## src/rtl/mem_wb_stage_if.sv

```systemverilog
// Memory->writeback boundary bundle: memory-stage inputs, dbus status, commit record.
// No storage of its own; timing is set by the stage that owns the slave modport.
// stall/req_mask flow back to the memory stage and the dbus driver.
interface mem_wb_stage_if;
    logic        in_valid;
    logic        in_mem;
    logic [63:0] in_pc;
    logic [63:0] in_result;
    logic [4:0]  in_dst;
    logic        in_wen;
    logic        flush;
    logic        addr_ok;
    logic        data_ok;
    logic        req_mask;
    logic        stall;
    logic        out_valid;
    logic [63:0] out_pc;
    logic [63:0] out_result;
    logic [4:0]  out_dst;
    logic        out_wen;
    logic        error;

    // The pipeline register itself.
    modport slave (
        input  in_valid, in_mem, in_pc, in_result, in_dst, in_wen,
        input  flush, addr_ok, data_ok,
        output req_mask, stall,
        output out_valid, out_pc, out_result, out_dst, out_wen, error
    );

    // The memory stage / dbus side that feeds it and consumes the commit.
    modport master (
        output in_valid, in_mem, in_pc, in_result, in_dst, in_wen,
        output flush, addr_ok, data_ok,
        input  req_mask, stall,
        input  out_valid, out_pc, out_result, out_dst, out_wen, error
    );
endinterface

```

## src/rtl/mem_wb_stage.sv

```systemverilog
// Memory->writeback register; holds the pipeline until the dbus load/store completes.
// Latency: 1 cycle for ALU ops and same-cycle dbus completion, else commit on the data_ok edge.
// Backpressure: stall=1 freezes upstream while waiting; req_mask=1 once the address is accepted.
module mem_wb_stage #(
    parameter int unsigned TIMEOUT_CYCLES = 255
) (
    input  logic           clk,
    input  logic           reset,
    mem_wb_stage_if.slave  bus
);

    typedef enum logic [1:0] {
        IDLE      = 2'd0,
        WAIT_ADDR = 2'd1,
        WAIT_DATA = 2'd2
    } state_t;

    state_t state;
    state_t state_n;
    logic   killed;
    logic   killed_n;
    logic   mem_op;
    logic   commit;

    // Next-state, stall and request-mask decode from the current state and bus status.
    always_comb begin
        state_n      = state;
        killed_n     = killed;
        bus.stall    = 1'b0;
        bus.req_mask = 1'b0;
        mem_op       = bus.in_valid & bus.in_mem;
        case (state)
            WAIT_DATA: begin
                // Address already accepted: the bus op must drain even if flushed.
                bus.req_mask = 1'b1;
                bus.stall    = ~bus.data_ok;
                if (bus.data_ok) begin
                    state_n  = IDLE;
                    killed_n = 1'b0;
                end else if (bus.flush) begin
                    killed_n = 1'b1;
                end
            end
            default: begin
                // IDLE and WAIT_ADDR behave the same: nothing outstanding on the bus yet.
                killed_n = 1'b0;
                state_n  = IDLE;
                if (mem_op) begin
                    if (bus.addr_ok && bus.data_ok) begin
                        state_n = IDLE;
                    end else if (bus.addr_ok) begin
                        // Accepted even when flushed; remember to discard the result.
                        state_n   = WAIT_DATA;
                        bus.stall = 1'b1;
                        killed_n  = bus.flush;
                    end else if (!bus.flush) begin
                        state_n   = WAIT_ADDR;
                        bus.stall = 1'b1;
                    end
                end
            end
        endcase
        commit = bus.in_valid & ~bus.stall & ~bus.flush
               & ~((state == WAIT_DATA) & killed);
    end

    // Control state: FSM and the kill flag for a flushed in-flight bus op.
    always_ff @(posedge clk or negedge reset) begin
        if (!reset) begin
            state  <= IDLE;
            killed <= 1'b0;
        end else begin
            state  <= state_n;
            killed <= killed_n;
        end
    end

    // Commit record register; data fields only load on a real commit.
    always_ff @(posedge clk or negedge reset) begin
        if (!reset) begin
            bus.out_valid  <= 1'b0;
            bus.out_pc     <= 64'd0;
            bus.out_result <= 64'd0;
            bus.out_dst    <= 5'd0;
            bus.out_wen    <= 1'b0;
        end else begin
            bus.out_valid <= commit;
            bus.out_wen   <= commit & bus.in_wen & (bus.in_dst != 5'd0);
            if (commit) begin
                bus.out_pc     <= bus.in_pc;
                bus.out_result <= bus.in_result;
                bus.out_dst    <= bus.in_dst;
            end
        end
    end

`ifdef MEMWB_TIMEOUT_EN
    localparam logic [15:0] TIMEOUT_LIMIT = 16'(TIMEOUT_CYCLES);

    logic [15:0] wait_cnt;
    logic [15:0] wait_inc;
    logic        entering_wait;

    assign entering_wait = (state_n != IDLE) && (state_n != state);
    assign wait_inc      = (wait_cnt == 16'hFFFF) ? wait_cnt : wait_cnt + 16'd1;

    // Watchdog: count cycles spent in a wait state and latch error at the limit.
    always_ff @(posedge clk or negedge reset) begin
        if (!reset) begin
            wait_cnt  <= 16'd0;
            bus.error <= 1'b0;
        end else if (entering_wait) begin
            wait_cnt <= 16'd0;
        end else if (state != IDLE) begin
            wait_cnt <= wait_inc;
            if (wait_inc >= TIMEOUT_LIMIT) begin
                bus.error <= 1'b1;
            end
        end
    end
`else
    assign bus.error = 1'b0;
`endif

endmodule

```

## src/flat_wrapper.sv

```systemverilog
// flat-port wrapper written by rule: the top's interface ports become plain ports
module mem_wb_stage_flat 
#(
    parameter int unsigned TIMEOUT_CYCLES = 255
)
  (clk, reset, bus_in_valid, bus_in_mem, bus_in_pc, bus_in_result, bus_in_dst, bus_in_wen, bus_flush, bus_addr_ok, bus_data_ok, bus_req_mask, bus_stall, bus_out_valid, bus_out_pc, bus_out_result, bus_out_dst, bus_out_wen, bus_error);
  mem_wb_stage_if bus_i ();
  input  logic clk;
  input  logic reset;
  input wire logic [$bits(bus_i.in_valid)-1:0] bus_in_valid;
  input wire logic [$bits(bus_i.in_mem)-1:0] bus_in_mem;
  input wire logic [$bits(bus_i.in_pc)-1:0] bus_in_pc;
  input wire logic [$bits(bus_i.in_result)-1:0] bus_in_result;
  input wire logic [$bits(bus_i.in_dst)-1:0] bus_in_dst;
  input wire logic [$bits(bus_i.in_wen)-1:0] bus_in_wen;
  input wire logic [$bits(bus_i.flush)-1:0] bus_flush;
  input wire logic [$bits(bus_i.addr_ok)-1:0] bus_addr_ok;
  input wire logic [$bits(bus_i.data_ok)-1:0] bus_data_ok;
  output wire logic [$bits(bus_i.req_mask)-1:0] bus_req_mask;
  output wire logic [$bits(bus_i.stall)-1:0] bus_stall;
  output wire logic [$bits(bus_i.out_valid)-1:0] bus_out_valid;
  output wire logic [$bits(bus_i.out_pc)-1:0] bus_out_pc;
  output wire logic [$bits(bus_i.out_result)-1:0] bus_out_result;
  output wire logic [$bits(bus_i.out_dst)-1:0] bus_out_dst;
  output wire logic [$bits(bus_i.out_wen)-1:0] bus_out_wen;
  output wire logic [$bits(bus_i.error)-1:0] bus_error;
  assign bus_i.in_valid = bus_in_valid;
  assign bus_i.in_mem = bus_in_mem;
  assign bus_i.in_pc = bus_in_pc;
  assign bus_i.in_result = bus_in_result;
  assign bus_i.in_dst = bus_in_dst;
  assign bus_i.in_wen = bus_in_wen;
  assign bus_i.flush = bus_flush;
  assign bus_i.addr_ok = bus_addr_ok;
  assign bus_i.data_ok = bus_data_ok;
  assign bus_req_mask = bus_i.req_mask;
  assign bus_stall = bus_i.stall;
  assign bus_out_valid = bus_i.out_valid;
  assign bus_out_pc = bus_i.out_pc;
  assign bus_out_result = bus_i.out_result;
  assign bus_out_dst = bus_i.out_dst;
  assign bus_out_wen = bus_i.out_wen;
  assign bus_error = bus_i.error;
  mem_wb_stage #(.TIMEOUT_CYCLES(TIMEOUT_CYCLES)) u_core (.clk(clk), .reset(reset), .bus(bus_i));
endmodule
```

## config.mk

```make
export PLATFORM = asap7
export DESIGN_NAME = mem_wb_stage_flat
export DESIGN_NICKNAME = d
export VERILOG_FILES = /design/src/rtl/mem_wb_stage_if.sv /design/src/rtl/mem_wb_stage.sv /design/src/flat_wrapper.sv
export SDC_FILE = /design/constraint.sdc
export NUM_CORES = 1
export LEC_CHECK = 0
export ABC_AREA = 1
export BUFFER_PORTS_ARGS = -buffer_cell BUFx4_ASAP7_75t_R
export CORE_ASPECT_RATIO = 0.7
export CORE_MARGIN = 1.5
export CORE_UTILIZATION = 54
export CORNER = BC
export CTS_CLUSTER_SIZE = 14
export DETAILED_ROUTE_END_ITERATION = 12
export PLACE_DENSITY = 0.83
export SETUP_SLACK_MARGIN = 5.0
export SLEW_MARGIN = 30
export SYNTH_ARGS = -nofsm -noshare
export SYNTH_HDL_FRONTEND = slang
export SYNTH_SLANG_ARGS = --single-unit
```

## constraint.sdc

```tcl
# times in ps, capacitances in fF
create_clock -name clk -period 240 [get_ports clk]
set_input_delay 36 -clock clk [delete_from_list [all_inputs] [get_ports clk]]
set_output_delay 36 -clock clk [all_outputs]
set_load 0.5 [all_outputs]
```

## asap7_excerpts/config.mk

```make
# From asap7/config.mk (excerpt)
# The design's config.mk overrides what is set with ?=.
export DONT_USE_CELLS          = *x1p*_ASAP7* *xp*_ASAP7*
export DONT_USE_CELLS          += SDF* ICG*
export IO_PLACER_H             ?= M4
export IO_PLACER_V             ?= M5
export PLACE_DENSITY ?= 0.60
export MIN_ROUTING_LAYER       ?= M2
export MIN_CLK_ROUTING_LAYER   ?= M4
export MAX_ROUTING_LAYER       ?= M7
```

## asap7_excerpts/tech.lef

```lef
# From asap7/lef/asap7_tech_1x_201209.lef (excerpt)
LAYER M1
  TYPE ROUTING ;
  DIRECTION VERTICAL ;
  PITCH 0.036 ;
  WIDTH 0.018 ;
END M1
LAYER M2
  TYPE ROUTING ;
  DIRECTION HORIZONTAL ;
  WIDTH 0.018 ;
  PITCH 0.045 0.036 ;
END M2
LAYER M3
  TYPE ROUTING ;
  DIRECTION VERTICAL ;
  PITCH 0.036 ;
  WIDTH 0.018 ;
END M3
LAYER M4
  TYPE ROUTING ;
  DIRECTION HORIZONTAL ;
  PITCH 0.048 ;
  WIDTH 0.024 ;
END M4
LAYER M5
  TYPE ROUTING ;
  DIRECTION VERTICAL ;
  PITCH 0.048 ;
  WIDTH 0.024 ;
END M5
LAYER M6
  TYPE ROUTING ;
  DIRECTION HORIZONTAL ;
  PITCH 0.064 ;
  WIDTH 0.032 ;
END M6
LAYER M7
  TYPE ROUTING ;
  DIRECTION VERTICAL ;
  PITCH 0.064 ;
  WIDTH 0.032 ;
  TYPE ROUTING ;
  DIRECTION VERTICAL ;
END M7
# From asap7/lef/asap7sc7p5t_28_R_1x_220121a.lef (excerpt)
SITE asap7sc7p5t
  CLASS CORE ;
  SIZE 0.054 BY 0.270 ;
END asap7sc7p5t
```

## asap7_excerpts/setRC.tcl

```tcl
# From asap7/setRC.tcl (excerpt)
# Resistance in kohm and capacitance in fF, per um of wire. Final timing uses extracted values instead.
set_layer_rc -layer M2 -resistance 4.62311E-02 -capacitance 1.84542E-01
set_layer_rc -layer M3 -resistance 3.63251E-02 -capacitance 1.53955E-01
set_layer_rc -layer M4 -resistance 2.03083E-02 -capacitance 1.89434E-01
set_layer_rc -layer M5 -resistance 1.93005E-02 -capacitance 1.71593E-01
set_layer_rc -layer M6 -resistance 1.18619E-02 -capacitance 1.76146E-01
set_layer_rc -layer M7 -resistance 1.25311E-02 -capacitance 1.47030E-01
set_wire_rc -signal -resistance 3.23151E-02 -capacitance 1.73323E-01
set_wire_rc -clock -resistance 5.13971E-02 -capacitance 1.44549E-01
```

## asap7_excerpts/cells.lib

```liberty
/* Parts of the Liberty data used for synthesis and timing (excerpt, values as in the source).
   Cells: for some kinds of gate, the type with the most instances after synthesis (run 1). It also
   covers part of the worst setup path after layout (run 1). Delay tables are given for some arcs of
   that path, cut to the rows and columns near its slews and loads. The other tables are samples,
   cut to their first index points. Units and nominal conditions, the same in each file, are given
   once. Everything else is left out. */
/* asap7/lib/NLDM/asap7sc7p5t_INVBUF_RVT_FF_nldm_220122.lib.gz */
library (asap7sc7p5t_INVBUF_RVT_FF_nldm_211120) {
  delay_model : table_lookup;
  capacitive_load_unit (1,ff);
  leakage_power_unit : "1pW";
  time_unit : "1ps";
  voltage_unit : "1V";
  input_threshold_pct_fall : 50;
  input_threshold_pct_rise : 50;
  nom_temperature : 0;
  nom_voltage : 0.77;
  output_threshold_pct_fall : 50;
  output_threshold_pct_rise : 50;
  slew_lower_threshold_pct_fall : 10;
  slew_lower_threshold_pct_rise : 10;
  slew_upper_threshold_pct_fall : 90;
  slew_upper_threshold_pct_rise : 90;
  operating_conditions (PVT_0P77V_0C) {
    process : 1;
    temperature : 0;
    voltage : 0.77;
  }
  lu_table_template (delay_template_7x7_x1) {
    variable_1 : input_net_transition;
    variable_2 : total_output_net_capacitance;
  }
  cell (BUFx2_ASAP7_75t_R) {
    area : 0.0729;
    leakage_power () {
      value : 86.9786;
    }
    pin (Y) {
      direction : output;
      function : "A";
      max_capacitance : 92.16;
    }
    pin (A) {
      direction : input;
      capacitance : 0.577042;
      rise_capacitance : 0.577042;
      fall_capacitance : 0.576706;
    }
  }
  cell (BUFx6f_ASAP7_75t_R) {
    area : 0.1458;
    pin (Y) {
      direction : output;
      function : "A";
      max_capacitance : 184.32;
      timing () {
        related_pin : "A";
        timing_sense : positive_unate;
        timing_type : combinational;
        cell_rise (delay_template_7x7_x1) {
          index_1 ("20, 40, 80");
          index_2 ("23.04, 46.08");
          values ( \
            "25.3504, 35.7968", \
            "28.9429, 39.4394", \
            "33.6601, 44.03" \
          );
        }
      }
    }
    pin (A) {
      direction : input;
      capacitance : 1.33316;
      rise_capacitance : 1.33316;
      fall_capacitance : 1.32962;
    }
  }
  cell (INVx1_ASAP7_75t_R) {
    area : 0.04374;
    leakage_power () {
      value : 32.6162;
    }
    pin (Y) {
      direction : output;
      function : "!A";
      max_capacitance : 46.08;
      timing () {
        related_pin : "A";
        timing_sense : negative_unate;
        timing_type : combinational;
        cell_rise (delay_template_7x7_x1) {
          index_1 ("5, 10, 20");
          index_2 ("0.72, 1.44");
          values ( \
            "5.14806, 7.10554", \
            "6.61307, 8.77241", \
            "8.68634, 11.5546" \
          );
        }
      }
    }
    pin (A) {
      direction : input;
      capacitance : 0.683716;
      rise_capacitance : 0.683678;
      fall_capacitance : 0.683716;
    }
  }
}
/* asap7/lib/NLDM/asap7sc7p5t_OA_RVT_FF_nldm_211120.lib.gz */
library (asap7sc7p5t_OA_RVT_FF_nldm_211120) {
  lu_table_template (delay_template_7x7_x1) {
    variable_1 : input_net_transition;
    variable_2 : total_output_net_capacitance;
  }
  cell (OAI21x1_ASAP7_75t_R) {
    area : 0.11664;
    leakage_power () {
      value : 91.5746;
    }
    pin (Y) {
      direction : output;
      function : "(!A1 * !A2) + (!B)";
      max_capacitance : 46.08;
      timing () {
        related_pin : "A1";
        timing_sense : negative_unate;
        timing_type : combinational;
        cell_fall (delay_template_7x7_x1) {
          index_1 ("40, 80");
          index_2 ("1.44, 2.88");
          values ( \
            "11.4134, 15.4485", \
            "13.7112, 18.9404" \
          );
        }
      }
    }
    pin (A1) {
      direction : input;
      capacitance : 1.23921;
      rise_capacitance : 1.23921;
      fall_capacitance : 1.22492;
    }
    pin (A2) {
      direction : input;
      capacitance : 1.07892;
      rise_capacitance : 1.07761;
      fall_capacitance : 1.07892;
    }
    pin (B) {
      direction : input;
      capacitance : 1.37889;
      rise_capacitance : 1.37827;
      fall_capacitance : 1.37889;
    }
  }
}
/* asap7/lib/NLDM/asap7sc7p5t_SIMPLE_RVT_FF_nldm_211120.lib.gz */
library (asap7sc7p5t_SIMPLE_RVT_FF_nldm_250407) {
  lu_table_template (delay_template_7x7) {
    variable_1 : input_net_transition;
    variable_2 : total_output_net_capacitance;
  }
  cell (NAND2x1_ASAP7_75t_R) {
    area : 0.08748;
    cell_leakage_power : 73.0228;
    leakage_power () {
      value : 73.0228;
    }
    pin (Y) {
      direction : output;
      function : "(!A) + (!B)";
      max_capacitance : 46.08;
      timing () {
        related_pin : "A";
        timing_sense : negative_unate;
        timing_type : combinational;
        cell_rise (delay_template_7x7) {
          index_1 ("10, 20, 40");
          index_2 ("0.72, 1.44");
          values ( \
            "9.39398, 11.4082", \
            "12.2943, 14.6909", \
            "16.4925, 19.5726" \
          );
        }
      }
    }
    pin (A) {
      direction : input;
      capacitance : 1.07898;
      rise_capacitance : 1.07898;
      fall_capacitance : 1.04531;
    }
    pin (B) {
      direction : input;
      capacitance : 1.08055;
      rise_capacitance : 1.07894;
      fall_capacitance : 1.08055;
    }
  }
}
/* asap7/lib/NLDM/asap7sc7p5t_SEQ_RVT_FF_nldm_220123.lib */
library (asap7sc7p5t_SEQ_RVT_FF_nldm_220123) {
  power_lut_template (passive_power_template_7x1) {
    variable_1 : input_transition_time;
  }
  cell (DFFASRHQNx1_ASAP7_75t_R) {
    area : 0.37908;
    leakage_power () {
      value : 190.671;
    }
    pin (QN) {
      direction : output;
      function : "IQN";
      max_capacitance : 46.08;
    }
    pin (CLK) {
      direction : input;
      capacitance : 0.503152;
      rise_capacitance : 0.503152;
      fall_capacitance : 0.502958;
      internal_power () {
        when : "(!D * !RESETN * !SETN * !QN)";
        rise_power (passive_power_template_7x1) {
          index_1 ("5, 10");
          values ( \
            "0.3345, 0.32966" \
          );
        }
      }
    }
    pin (D) {
      direction : input;
      capacitance : 0.623429;
      rise_capacitance : 0.623429;
      fall_capacitance : 0.620511;
    }
    pin (RESETN) {
      direction : input;
      capacitance : 0.802909;
      rise_capacitance : 0.802909;
      fall_capacitance : 0.800303;
    }
    pin (SETN) {
      direction : input;
      capacitance : 1.16446;
      rise_capacitance : 1.16211;
      fall_capacitance : 1.16446;
    }
    ff (IQN,IQNN) {
      clear : "!SETN";
      clocked_on : "CLK";
      next_state : "!D";
      preset : "!RESETN";
    }
  }
}
```

== The excerpt's cells in the synthesized netlist (run 1) ==
Instances and area
  NAND2x1: count 141, area of all instances 12.335 um^2
  INVx1: count 140, area of all instances 6.124 um^2
  DFFASRHQNx1: count 138, area of all instances 52.313 um^2
  OAI21x1: count 138, area of all instances 16.096 um^2
  BUFx2: count 26, area of all instances 1.895 um^2
  BUFx6f: count 7, area of all instances 1.021 um^2
  other types (17): count 176, area of all instances 32.207 um^2
  all cells: count 766, area of all instances 121.991 um^2

== Worst setup path after layout (run 1), arc by arc ==
Loads are pin plus wire capacitance. Wire resistance can move a delay away from a plain table lookup.
Launch
  path kind: flip-flop to flip-flop
  launch clock arrival: 62.9 ps
Arc by arc
  DFFASRHQNx1: arc CLK->QN, transitions rise->fall, input wire delay 0.0 ps, input slew 12.6 ps, output load 1.49 fF, arc delay 42.9 ps, arrival at the output 105.8 ps
  INVx1: arc A->Y, transitions fall->rise, input wire delay 0.1 ps, input slew 19.3 ps, output load 1.19 fF, arc delay 10.3 ps, arrival at the output 116.2 ps
  NAND2x1: arc A->Y, transitions rise->fall, input wire delay 0.1 ps, input slew 12.4 ps, output load 1.91 fF, arc delay 9.5 ps, arrival at the output 125.8 ps
  BUFx3: arc A->Y, transitions fall->fall, input wire delay 0.1 ps, input slew 16.3 ps, output load 2.63 fF, arc delay 16.9 ps, arrival at the output 142.8 ps
  OAI21x1: arc A2->Y, transitions fall->rise, input wire delay 0.3 ps, input slew 8.2 ps, output load 5.54 fF, arc delay 20.4 ps, arrival at the output 163.5 ps
  BUFx6f: arc A->Y, transitions rise->rise, input wire delay 0.7 ps, input slew 40.2 ps, output load 32.40 fF, arc delay 28.8 ps, arrival at the output 193.0 ps
  BUFx3: arc A->Y, transitions rise->rise, input wire delay 10.0 ps, input slew 50.2 ps, output load 24.50 fF, arc delay 36.2 ps, arrival at the output 239.2 ps
  OAI21x1: arc A1->Y, transitions rise->fall, input wire delay 10.2 ps, input slew 65.3 ps, output load 1.49 fF, arc delay 13.0 ps, arrival at the output 262.4 ps
  NAND2x1: arc A->Y, transitions fall->rise, input wire delay 0.2 ps, input slew 17.9 ps, output load 1.05 fF, arc delay 12.7 ps, arrival at the output 275.3 ps
End of the path
  arrival time: 275.4 ps
  data required time: 285.7 ps
  path slack: 10.3 ps

==> results of run 1 <==
## kinds of logic after synthesis
| family | count (synthesis) | share of synthesized area |
|---|---|---|
| AOI/OAI and AO/OA | 140 | 0.134 |
| buffers and inverters | 204 | 0.111 |
| DFF | 138 | 0.429 |
| other | 2 | 0.000717 |
| and+or+nand+nor | 282 | 0.326 |
## where the power goes
part	internal (mW)	total (mW)	switching [mW]	leakage, nW
clock	0.467	0.847	0.380	4.37
combinational	0.516	1.05	0.531	71.6
sequential	0.881	0.924	0.0428	15.8
total	1.86	2.82	0.955	91.7
## cells in the mapped netlist
master       count  area share
AND2x2           1     0.00072
AO22x1           1      0.0011
AOI21x1          1     0.00096
BUFx12f          9       0.019
BUFx2           26       0.016
BUFx3            9      0.0065
BUFx4            1     0.00084
BUFx4f           8      0.0076
BUFx6f           7      0.0084
DFFASRHQNx1    138        0.43
INVx1          140       0.050
INVx2            3      0.0014
INVx5            1     0.00084
NAND2x1        141        0.10
NAND2x2          1      0.0012
NAND3x1         93        0.12
NAND3x2         40       0.096
NOR2x1           4      0.0029
NOR2x2           1      0.0012
OAI21x1        138        0.13
OR4x1            1     0.00084
TIEHIx1          1     0.00036
TIELOx1          1     0.00036
## through the flow
stage                     setup slack (ps)   util  cell area [sq um]  cells
after floorplan                       57.7      -                128    903
after global placement                30.3  0.709                158   1263
after detailed placement              26.3  0.709                158   1263
after CTS                             5.53  0.778                173   1440
after global routing                  5.84  0.780                174   1445
final                                 10.3  0.780                174   1445
## per-layer routing
layer,up-vias,routed length (um),global-route usage
M7,-,0,0
M4,158,524,0.0597
M2,5002,1040,0.261
M5,0,139,0.0335
M1,3350,-,-
M3,804,1420,0.218
M6,0,0,0
## critical path, delay by kind of cell (launching register included)
| family | cells | cell delay (ps) |
|---|---|---|
| simple gates | 2 | 22 |
| flops | 1 | 43 |
| buf+inv | 4 | 92 |
| compound gates | 2 | 33 |
## cell type report
type / count / area (sq um) / share of cell area
tap: 92 / 2.68 / 0.0154
tie: 139 / 6.08 / 0.0350
timing repair buffer: 478 / 45.2 / 0.260
inverter: 144 / 6.42 / 0.0369
clock inverter: 11 / 1.04 / 0.00596
multi-input combinational: 422 / 56.1 / 0.323
clock buffer: 21 / 3.82 / 0.0220
sequential: 138 / 52.3 / 0.301
## repair_timing
item | CTS | global route
pin swaps | 2 | 1
gates resized for setup | 0 | 1
hold buffers | 142 | 1
endpoints found under the hold margin | 180 | 1
setup buffers | 3 | 4
setup endpoints to repair | 1 | 1
## state kept, by name, summed over array words and instances, names as in the netlist
| name | cells |
|---|---|
| u_core.bus.out_result | 64 |
| u_core.bus.out_wen | 1 |
| u_core.bus.out_valid | 1 |
| u_core.bus.out_pc | 64 |
| u_core.bus.out_dst | 5 |
| u_core.state | 2 |
| u_core.killed | 1 |
## path summary, 6_finish.rpt
path                                  startpoint                   endpoint  slack [ps]  cells past startpoint
max reg2reg                      u_core.state[1]  u_core.bus.out_result[18]          10                      8
max in group asynchronous                  reset      u_core.bus.out_pc[27]         162                      4
min in group asynchronous                  reset      u_core.bus.out_pc[49]          10                      3
min                                  bus_data_ok              u_core.killed           3                      3
min reg2reg                u_core.bus.out_dst[0]      u_core.bus.out_dst[0]          45                      3
max                              u_core.state[1]  u_core.bus.out_result[18]          10                      8
## cell usage in the layout (no fill, tap or decap)
master / Yosys / final
BUFx4: 1 / 277
BUFx2: 26 / 146
NAND2x1: 141 / 141
INVx1: 140 / 140
OAI21x1: 138 / 138
DFFASRHQNx1: 138 / 138
TIEHIx1: 1 / 138
NAND3x1: 93 / 93
NAND3x2: 40 / 40
BUFx3: 9 / 33
BUFx6f: 7 / 25
BUFx10: 0 / 16
INVx4: 0 / 6
INVx5: 1 / 5
NOR2x1: 4 / 4
INVx2: 3 / 3
NOR2x2: 1 / 1
NAND2x2: 1 / 1
AND2x2: 1 / 1
INVx6: 0 / 1
AOI21x1: 1 / 1
OR4x1: 1 / 1
AO22x1: 1 / 1
TIELOx1: 1 / 1
BUFx12: 0 / 1
BUFx4f: 8 / 1
==> impl_metrics.py, run 1 <==
metrics = {
    "outcome": {
        "status": "complete, no violations",
    },
    "logic_synthesis": {
        "ys_seq_area_frac": 0.429,
        "synth_seq_cells": 138,
        "synth_cells": 766,
        "yosysWarningCount": 1,
        "netlist_area_sq_um": 122,
        "syn_area_per_cell_sq_um": 0.159,
        "yosysUniqueCellTypes": 23,
    },
    "sta": {
        "hold_viol_final": 0,
        "finalSetupViolations": 0,
        "period_share": 0.957,
        "slew_viol_final": 0,
        "slew_headroom": 0.609,
        "clock_skew_ps": 5.11,
        "finalCriticalPeriod_ps": 230,
        "rsz0062_at_grt": "no",
        "worst_slew_pin_slew_ps": 125,
        "holdWs_ps": 2.71,
        "tns_ps": 0,
        "max_freq_mhz": 4350,
    },
    "global_routing": {
        "grt_max_degree": 44,
        "track_usage": 0.116,
        "grt_overflow": 0,
        "grt_pass1_wl_um": 4840,
        "grt_pass1_vias": 8958,
    },
    "clock_network": {
        "cts_buffer_depth": 2,
        "numClockSinks": 138,
        "cts_tree": "built",
        "cts_made_buffers": 17,
        "clk_latency_ps": 63,
        "clkSlewWorstSetupHoldPaths_ps": 13,
        "root_buffer": "BUFx4",
        "cts-htree-levels": 4,
    },
    "finish": {
        "insertedDiodeCount": 0,
        "nets": 1481,
        "final_layout_size_suffix_gt1_frac": 0.412,
        "fillCellCount": 953,
        "syn_to_final_growth_pct": 42.4,
    },
    "worst_setup_path": {
        "cp_slowest_cell": "DFFASRHQNx1",
        "crit_path_start_kind": "register",
        "crit_required_ps": 286,
        "cp_data_arrival_time_ps": 275,
        "cpPeakStageDelay_ps": 43,
        "cp_cell_sequence": "INVx1, NAND2x1, BUFx3, OAI21x1, BUFx6f, BUFx3, OAI21x1, NAND2x1",
        "endpoint_kind": "register",
        "path_class": "reg -> reg",
        "path_max_fanout": 25,
    },
    "routing": {
        "num_vias": 9314,
        "first_pass_iters": 4,
        "drt_wl_total_um": 3120,
        "antenna_left": 0,
        "vias_per_cell": 6.45,
        "wl_per_cell_um": 2.16,
        "drtIter0Drc": 141,
        "remaining_drc_errors": 0,
    },
    "die": {
        "row_count": 46,
        "die_w_um": 21.0,
        "die-area_sq_um": 327,
        "die_h_um": 15.6,
        "core_area_sq_um": 223,
        "ios": 279,
        "start_util": 0.548,
    },
    "placement": {
        "port_buffers": 277,
        "hpwl_um": 2290,
        "gp_congestion": 0.556,
    },
    "worst_hold_path": {
        "hold_class": "in -> reg",
    },
    "flow_run": {
        "drv_cap": 0,
    },
    "power_and_ir_drop": {
        "power.total_mw": 2.82,
        "peakVddDrop_v": 0.00546,
        "power.density_nw_per_um2": 16200,
        "power_leakage_nw": 91.7,
    },
}
Note: power is estimated with default switching activity, not from simulation.
==> run 2, diff against run 1 <==
--- a/config.mk
+++ b/config.mk
@@ -7,14 +7,14 @@
 export LEC_CHECK = 0
 export ABC_AREA = 1
 export BUFFER_PORTS_ARGS = -buffer_cell BUFx4_ASAP7_75t_R
-export CORE_ASPECT_RATIO = 0.7
+export CORE_ASPECT_RATIO = 0.6
 export CORE_MARGIN = 1.5
-export CORE_UTILIZATION = 54
+export CORE_UTILIZATION = 58
 export CORNER = BC
 export CTS_CLUSTER_SIZE = 14
 export DETAILED_ROUTE_END_ITERATION = 12
-export PLACE_DENSITY = 0.83
-export SETUP_SLACK_MARGIN = 5.0
+export PLACE_DENSITY = 0.88
+export SETUP_SLACK_MARGIN = 50.0
 export SLEW_MARGIN = 30
 export SYNTH_ARGS = -nofsm -noshare
 export SYNTH_HDL_FRONTEND = slang
==> constraint.sdc (replaced) <==
# times in ps, capacitances in fF
create_clock -name clk -period 280 [get_ports clk]
set_input_delay 42 -clock clk [delete_from_list [all_inputs] [get_ports clk]]
set_output_delay 42 -clock clk [all_outputs]
set_load 0.5 [all_outputs]
==> impl_metrics.py, run 2 (synthesis results as in run 1) <==
metrics = {
    "power_and_ir_drop": {
        "clock_power_share": 0.329,
        "power.switching_mw": 0.795,
        "p_seq_frac": 0.315,
        "intPower_mw": 1.73,
        "peakVddDrop_v": 0.00665,
        "switching_share": 0.315,
        "p_comb_frac": 0.356,
        "power_leakage_nw": 91.4,
        "power.density_nw_per_um2": 14600,
    },
    "die": {
        "core_area_sq_um": 207,
        "start_util": 0.590,
        "die_w_um": 21.7,
        "die_h_um": 14.2,
        "die-area_sq_um": 309,
        "ios": 279,
        "row_count": 41,
    },
    "clock_network": {
        "clkSlewWorstSetupHoldPaths_ps": 12,
        "root_buffer": "BUFx4",
        "clk_latency_ps": 62,
        "cts_made_buffers": 17,
        "cts_tree": "built",
        "numClockSinks": 138,
        "cts_buffer_depth": 2,
        "cts-htree-levels": 4,
    },
    "finish": {
        "largestRegisters": "u_core.bus.out_pc (64), u_core.bus.out_result (64), u_core.bus.out_dst (5)",
        "insertedDiodeCount": 0,
        "layout_commonest_cell": "BUFx4",
        "nets": 1450,
        "layout_common_cells": "BUFx4, NAND2x1, INVx1",
        "final_layout_size_suffix_gt1_frac": 0.397,
        "syn_to_final_growth_pct": 41.3,
        "fin_cells": 1402,
    },
    "worst_setup_path": {
        "endpoint_kind": "register",
        "crit_path_start_kind": "register",
        "path_class": "reg -> reg",
        "path_max_fanout": 70,
        "cp_data_arrival_time_ps": 306,
        "crit_required_ps": 335,
    },
    "global_routing": {
        "grt_pass1_wl_um": 4880,
        "grt_overflow": 0,
        "grt_pass1_vias": 8703,
        "grt_max_degree": 134,
        "track_usage": 0.125,
    },
    "routing": {
        "num_vias": 9474,
        "first_pass_iters": 4,
        "antenna_left": 0,
        "drtIter0Drc": 207,
        "dr_wl_m4_um": 563,
        "m3_length_um": 1510,
        "remaining_drc_errors": 0,
        "vias_per_cell": 6.76,
        "drt_wl_total_um": 3270,
        "wl_m2_um": 1010,
        "wl_per_cell_um": 2.33,
    },
    "sta": {
        "rsz0062_at_grt": "yes",
        "hold_viol_final": 0,
        "worst_slew_pin_slew_ps": 204,
        "slew_headroom": 0.362,
        "clock_skew_ps": 3.53,
        "finalCriticalPeriod_ps": 251,
        "max_freq_mhz": 3980,
        "period_share": 0.897,
        "finalSetupViolations": 0,
        "slew_viol_final": 0,
        "tns_ps": 0,
    },
    "placement": {
        "gp_congestion": 0.574,
        "port_buffers": 277,
        "hpwl_um": 2200,
        "dp_cells": 1230,
    },
    "flow_run": {
        "drv_cap": 0,
    },
    "worst_hold_path": {
        "hold_class": "in -> reg",
    },
    "outcome": {
        "status": "complete, no violations",
    },
}
[run 2: cell count changes in the layout (fill, tap and decap cells not counted), moves of 2 or more]
cell	before	now
BUFx2	146	137
BUFx12	1	7
BUFx6f	25	14
BUFx3	33	13
INVx5	5	0
BUFx24	0	2
BUFx12f	0	3
INVx4	6	1
INVx3	0	2
BUFx4	277	279
[run 2: worst max-delay path: stages, from the launching register on]
cell,delay (ps)
DFFASRHQNx1,48
NAND2x1,20
OAI21x1,17
BUFx24,27
BUFx16f,23
OAI21x1,34
NAND2x1,10
[run 2: layer usage]
metal  vias up  part of all wire  global-route usage
M7           -                 0                   0
M6           0           0.00031                   0
M5           4             0.054              0.0423
M4         190              0.17              0.0706
M3         878              0.46               0.233
M2        5116              0.31               0.274
M1        3286                 -                   -
[run 2: timing repair]
| action | CTS | global route |
|---|---|---|
| pin swaps | 1 | 3 |
| hold buffers | 113 | 22 |
| hold endpoints to repair | 138 | 26 |
| cloned | 0 | 1 |
| resized for setup | 0 | 7 |
| setup endpoints to repair | 1 | 72 |
| setup buffers | 2 | 3 |
[run 2: power groups by stage]
stage | Clock, mW | Sequential (mW) | Combinational, mW
after global routing | 0.857 | 0.799 | 0.935
after global placement | 0 | 0.803 | 0.827
after CTS | 0.831 | 0.793 | 0.877
after detailed placement | 0 | 0.805 | 0.835
after floorplan | 0 | 0.801 | 0.474
final | 0.831 | 0.795 | 0.897
[run 2: cell type report]
class	count	area [sq um]
sequential	138	52.3
timing repair buffer	447	43.5
multi-input combinational	422	56.1
tie	139	6.08
fill	720	34.5
inverter	144	6.44
clock buffer	27	5.32
tap	82	2.39
clock inverter	3	0.233
[run 2: per-stage QoR]
| step | area [sq um] | total power [mW] | util | setup WS, ps | hold WS [ps] |
|---|---|---|---|---|---|
| after floorplan | 128 | 1.27 | - | 97.7 | 25.1 |
| after global placement | 156 | 1.63 | 0.753 | 58.6 | 44.8 |
| after detailed placement | 156 | 1.64 | 0.753 | 59.7 | 45.1 |
| after CTS | 170 | 2.50 | 0.820 | 51.2 | 0.0191 |
| after global routing | 172 | 2.59 | 0.833 | 25.2 | -0.0805 |
| final | 172 | 2.52 | 0.833 | 28.9 | 2.86 |
[run 2: worst paths after layout]
check	start	end	slack [ps]	depth (start not counted)
max reg2reg	u_core.state[0]	u_core.bus.out_result[2]	29	6
min	bus_in_pc[49]	u_core.bus.out_pc[49]	3	3
min reg2reg	u_core.bus.out_pc[56]	u_core.bus.out_pc[56]	46	3
max	u_core.state[0]	u_core.bus.out_result[2]	29	6
max in group asynchronous	reset	u_core.bus.out_result[19]	175	4
min in group asynchronous	reset	u_core.bus.out_result[6]	13	3
==> run 3, diff against run 2 <==
--- a/config.mk
+++ b/config.mk
@@ -7,13 +7,15 @@
 export LEC_CHECK = 0
 export ABC_AREA = 1
 export BUFFER_PORTS_ARGS = -buffer_cell BUFx4_ASAP7_75t_R
+export CELL_PAD_IN_SITES_DETAIL_PLACEMENT = 1
+export CELL_PAD_IN_SITES_GLOBAL_PLACEMENT = 1
 export CORE_ASPECT_RATIO = 0.6
 export CORE_MARGIN = 1.5
-export CORE_UTILIZATION = 58
+export CORE_UTILIZATION = 46
 export CORNER = BC
 export CTS_CLUSTER_SIZE = 14
 export DETAILED_ROUTE_END_ITERATION = 12
-export PLACE_DENSITY = 0.88
+export PLACE_DENSITY_LB_ADDON = 0.1
 export SETUP_SLACK_MARGIN = 50.0
 export SLEW_MARGIN = 30
 export SYNTH_ARGS = -nofsm -noshare
==> impl_metrics.py, run 3 (synthesis results as in run 1) <==
metrics = {
    "worst_setup_path": {
        "path_max_fanout": 133,
        "endpoint_kind": "register",
        "cp_data_arrival_time_ps": 328,
        "path_class": "reg -> reg",
        "crit_required_ps": 335,
        "crit_path_start_kind": "register",
    },
    "placement": {
        "hpwl_um": 2380,
        "dp_slack_ps": 61.8,
        "port_buffers": 277,
        "dp_cells": 1247,
        "gp_congestion": 0.565,
    },
    "clock_network": {
        "clkSlewWorstSetupHoldPaths_ps": 10,
        "root_buffer": "BUFx4",
        "cts_made_buffers": 17,
        "cts_buffer_depth": 2,
        "clk_latency_ps": 62,
        "numClockSinks": 138,
        "cts_tree": "built",
        "cts-htree-levels": 4,
    },
    "global_routing": {
        "grt_max_degree": 134,
        "busiest_layer": "M2",
        "m3_usage": 0.216,
        "grt_overflow": 0,
        "use_m2": 0.242,
        "grtUsagem4": 0.0510,
        "grt_pass1_vias": 9048,
        "grt_pass1_wl_um": 5250,
        "track_usage": 0.112,
    },
    "routing": {
        "first_pass_iters": 4,
        "m3_length_um": 1640,
        "dr_wl_m4_um": 380,
        "wl_m2_um": 1200,
        "drtIter0Drc": 136,
        "antenna_left": 0,
        "num_vias": 9255,
        "drt_wl_total_um": 3430,
        "vias_per_cell": 6.53,
        "wl_per_cell_um": 2.42,
        "remaining_drc_errors": 0,
    },
    "die": {
        "core_area_sq_um": 261,
        "die-area_sq_um": 375,
        "start_util": 0.468,
        "ios": 279,
        "die_w_um": 24.0,
        "row_count": 46,
        "die_h_um": 15.6,
    },
    "finish": {
        "syn_to_final_growth_pct": 41.2,
        "nets": 1455,
        "largestRegisters": "u_core.bus.out_pc (64), u_core.bus.out_result (64), u_core.bus.out_dst (5)",
        "fin_cells": 1418,
        "layout_commonest_cell": "BUFx4",
        "final_layout_size_suffix_gt1_frac": 0.400,
        "insertedDiodeCount": 0,
        "layout_common_cells": "BUFx4, BUFx2, NAND2x1, INVx1",
    },
    "sta": {
        "finalCriticalPeriod_ps": 272,
        "tns_ps": 0,
        "period_share": 0.973,
        "slew_viol_final": 0,
        "clock_skew_ps": 3.21,
        "finalSetupViolations": 0,
        "hold_viol_final": 0,
        "worst_slew_pin_slew_ps": 293,
        "rsz0062_at_grt": "no",
        "max_freq_mhz": 3670,
        "timing.final.ws_setup_ps": 7.60,
        "slew_headroom": 0.0831,
    },
    "power_and_ir_drop": {
        "power_leakage_nw": 90.8,
        "peakVddDrop_v": 0.00537,
        "power.density_nw_per_um2": 14300,
    },
    "flow_run": {
        "drv_cap": 0,
    },
    "outcome": {
        "status": "complete, no violations",
    },
    "worst_hold_path": {
        "hold_class": "in -> reg",
    },
}
run 3: cell count changes in the layout (fill, tap and decap cells not counted), sizes merged:
cell and change:
INV -3, BUF +9
run 3: area by class of cell:
type / count / area (sq um)
Tap cell: 92 / 2.68
Inverter: 144 / 6.42
Clock buffer: 31 / 5.16
Sequential cell: 138 / 52.3
Tie cell: 139 / 6.08
Multi-Input combinational cell: 422 / 56.1
Fill cell: 1919 / 88.7
Timing Repair Buffer: 452 / 43.5
run 3: per-stage QoR:
stage	total power, mW	area [sq um]	hold slack [ps]	util
floorplan	1.27	128	25.1	-
global route	2.54	172	1.48	0.660
finish	2.46	172	4.48	0.660
CTS	2.47	172	0.0252	0.659
detailed placement	1.65	157	45.3	0.601
global placement	1.65	157	44.9	0.601
run 3: power by group:
group,internal (mW),switching [mW]
logic,0.438,0.458
clock network,0.488,0.283
registers,0.756,0.0373
total,1.68,0.778
run 3: path summary, 6_finish.rpt:
path                                        from                        end  slack, ps  cells past startpoint
max                              u_core.state[1]  u_core.bus.out_result[21]          8                      6
min                            bus_in_result[22]  u_core.bus.out_result[22]          4                      3
min in group asynchronous                  reset      u_core.bus.out_pc[25]         11                      3
max reg2reg                      u_core.state[1]  u_core.bus.out_result[21]          8                      6
max in group asynchronous                  reset      u_core.bus.out_pc[58]        187                      4
min reg2reg                u_core.bus.out_pc[56]      u_core.bus.out_pc[56]         45                      3
run 3: timing repair:
action | in CTS | in global routing
hold endpoints to repair | 162 | 3
setup buffers | 2 | 1
endpoints found under the setup margin | 1 | 1
pin swaps | 1 | 3
gates resized for setup | 0 | 1
hold buffers | 134 | 3
cloned | 0 | 0
run 3: worst max-delay path, cell delays in order (launching register included):
cell,delay (ps)
DFFASRHQNx1,42
INVx1,9
NAND2x1,17
OAI21x1,22
BUFx24,34
OAI21x1,41
NAND2x1,9
run 3: layer usage:
metal / part of all wire / vias to the layer above
M1: - / 3304
M5: 0.062 / 0
M3: 0.48 / 654
M2: 0.35 / 5083
M4: 0.11 / 214
M7: 0 / -
M6: 0 / 0
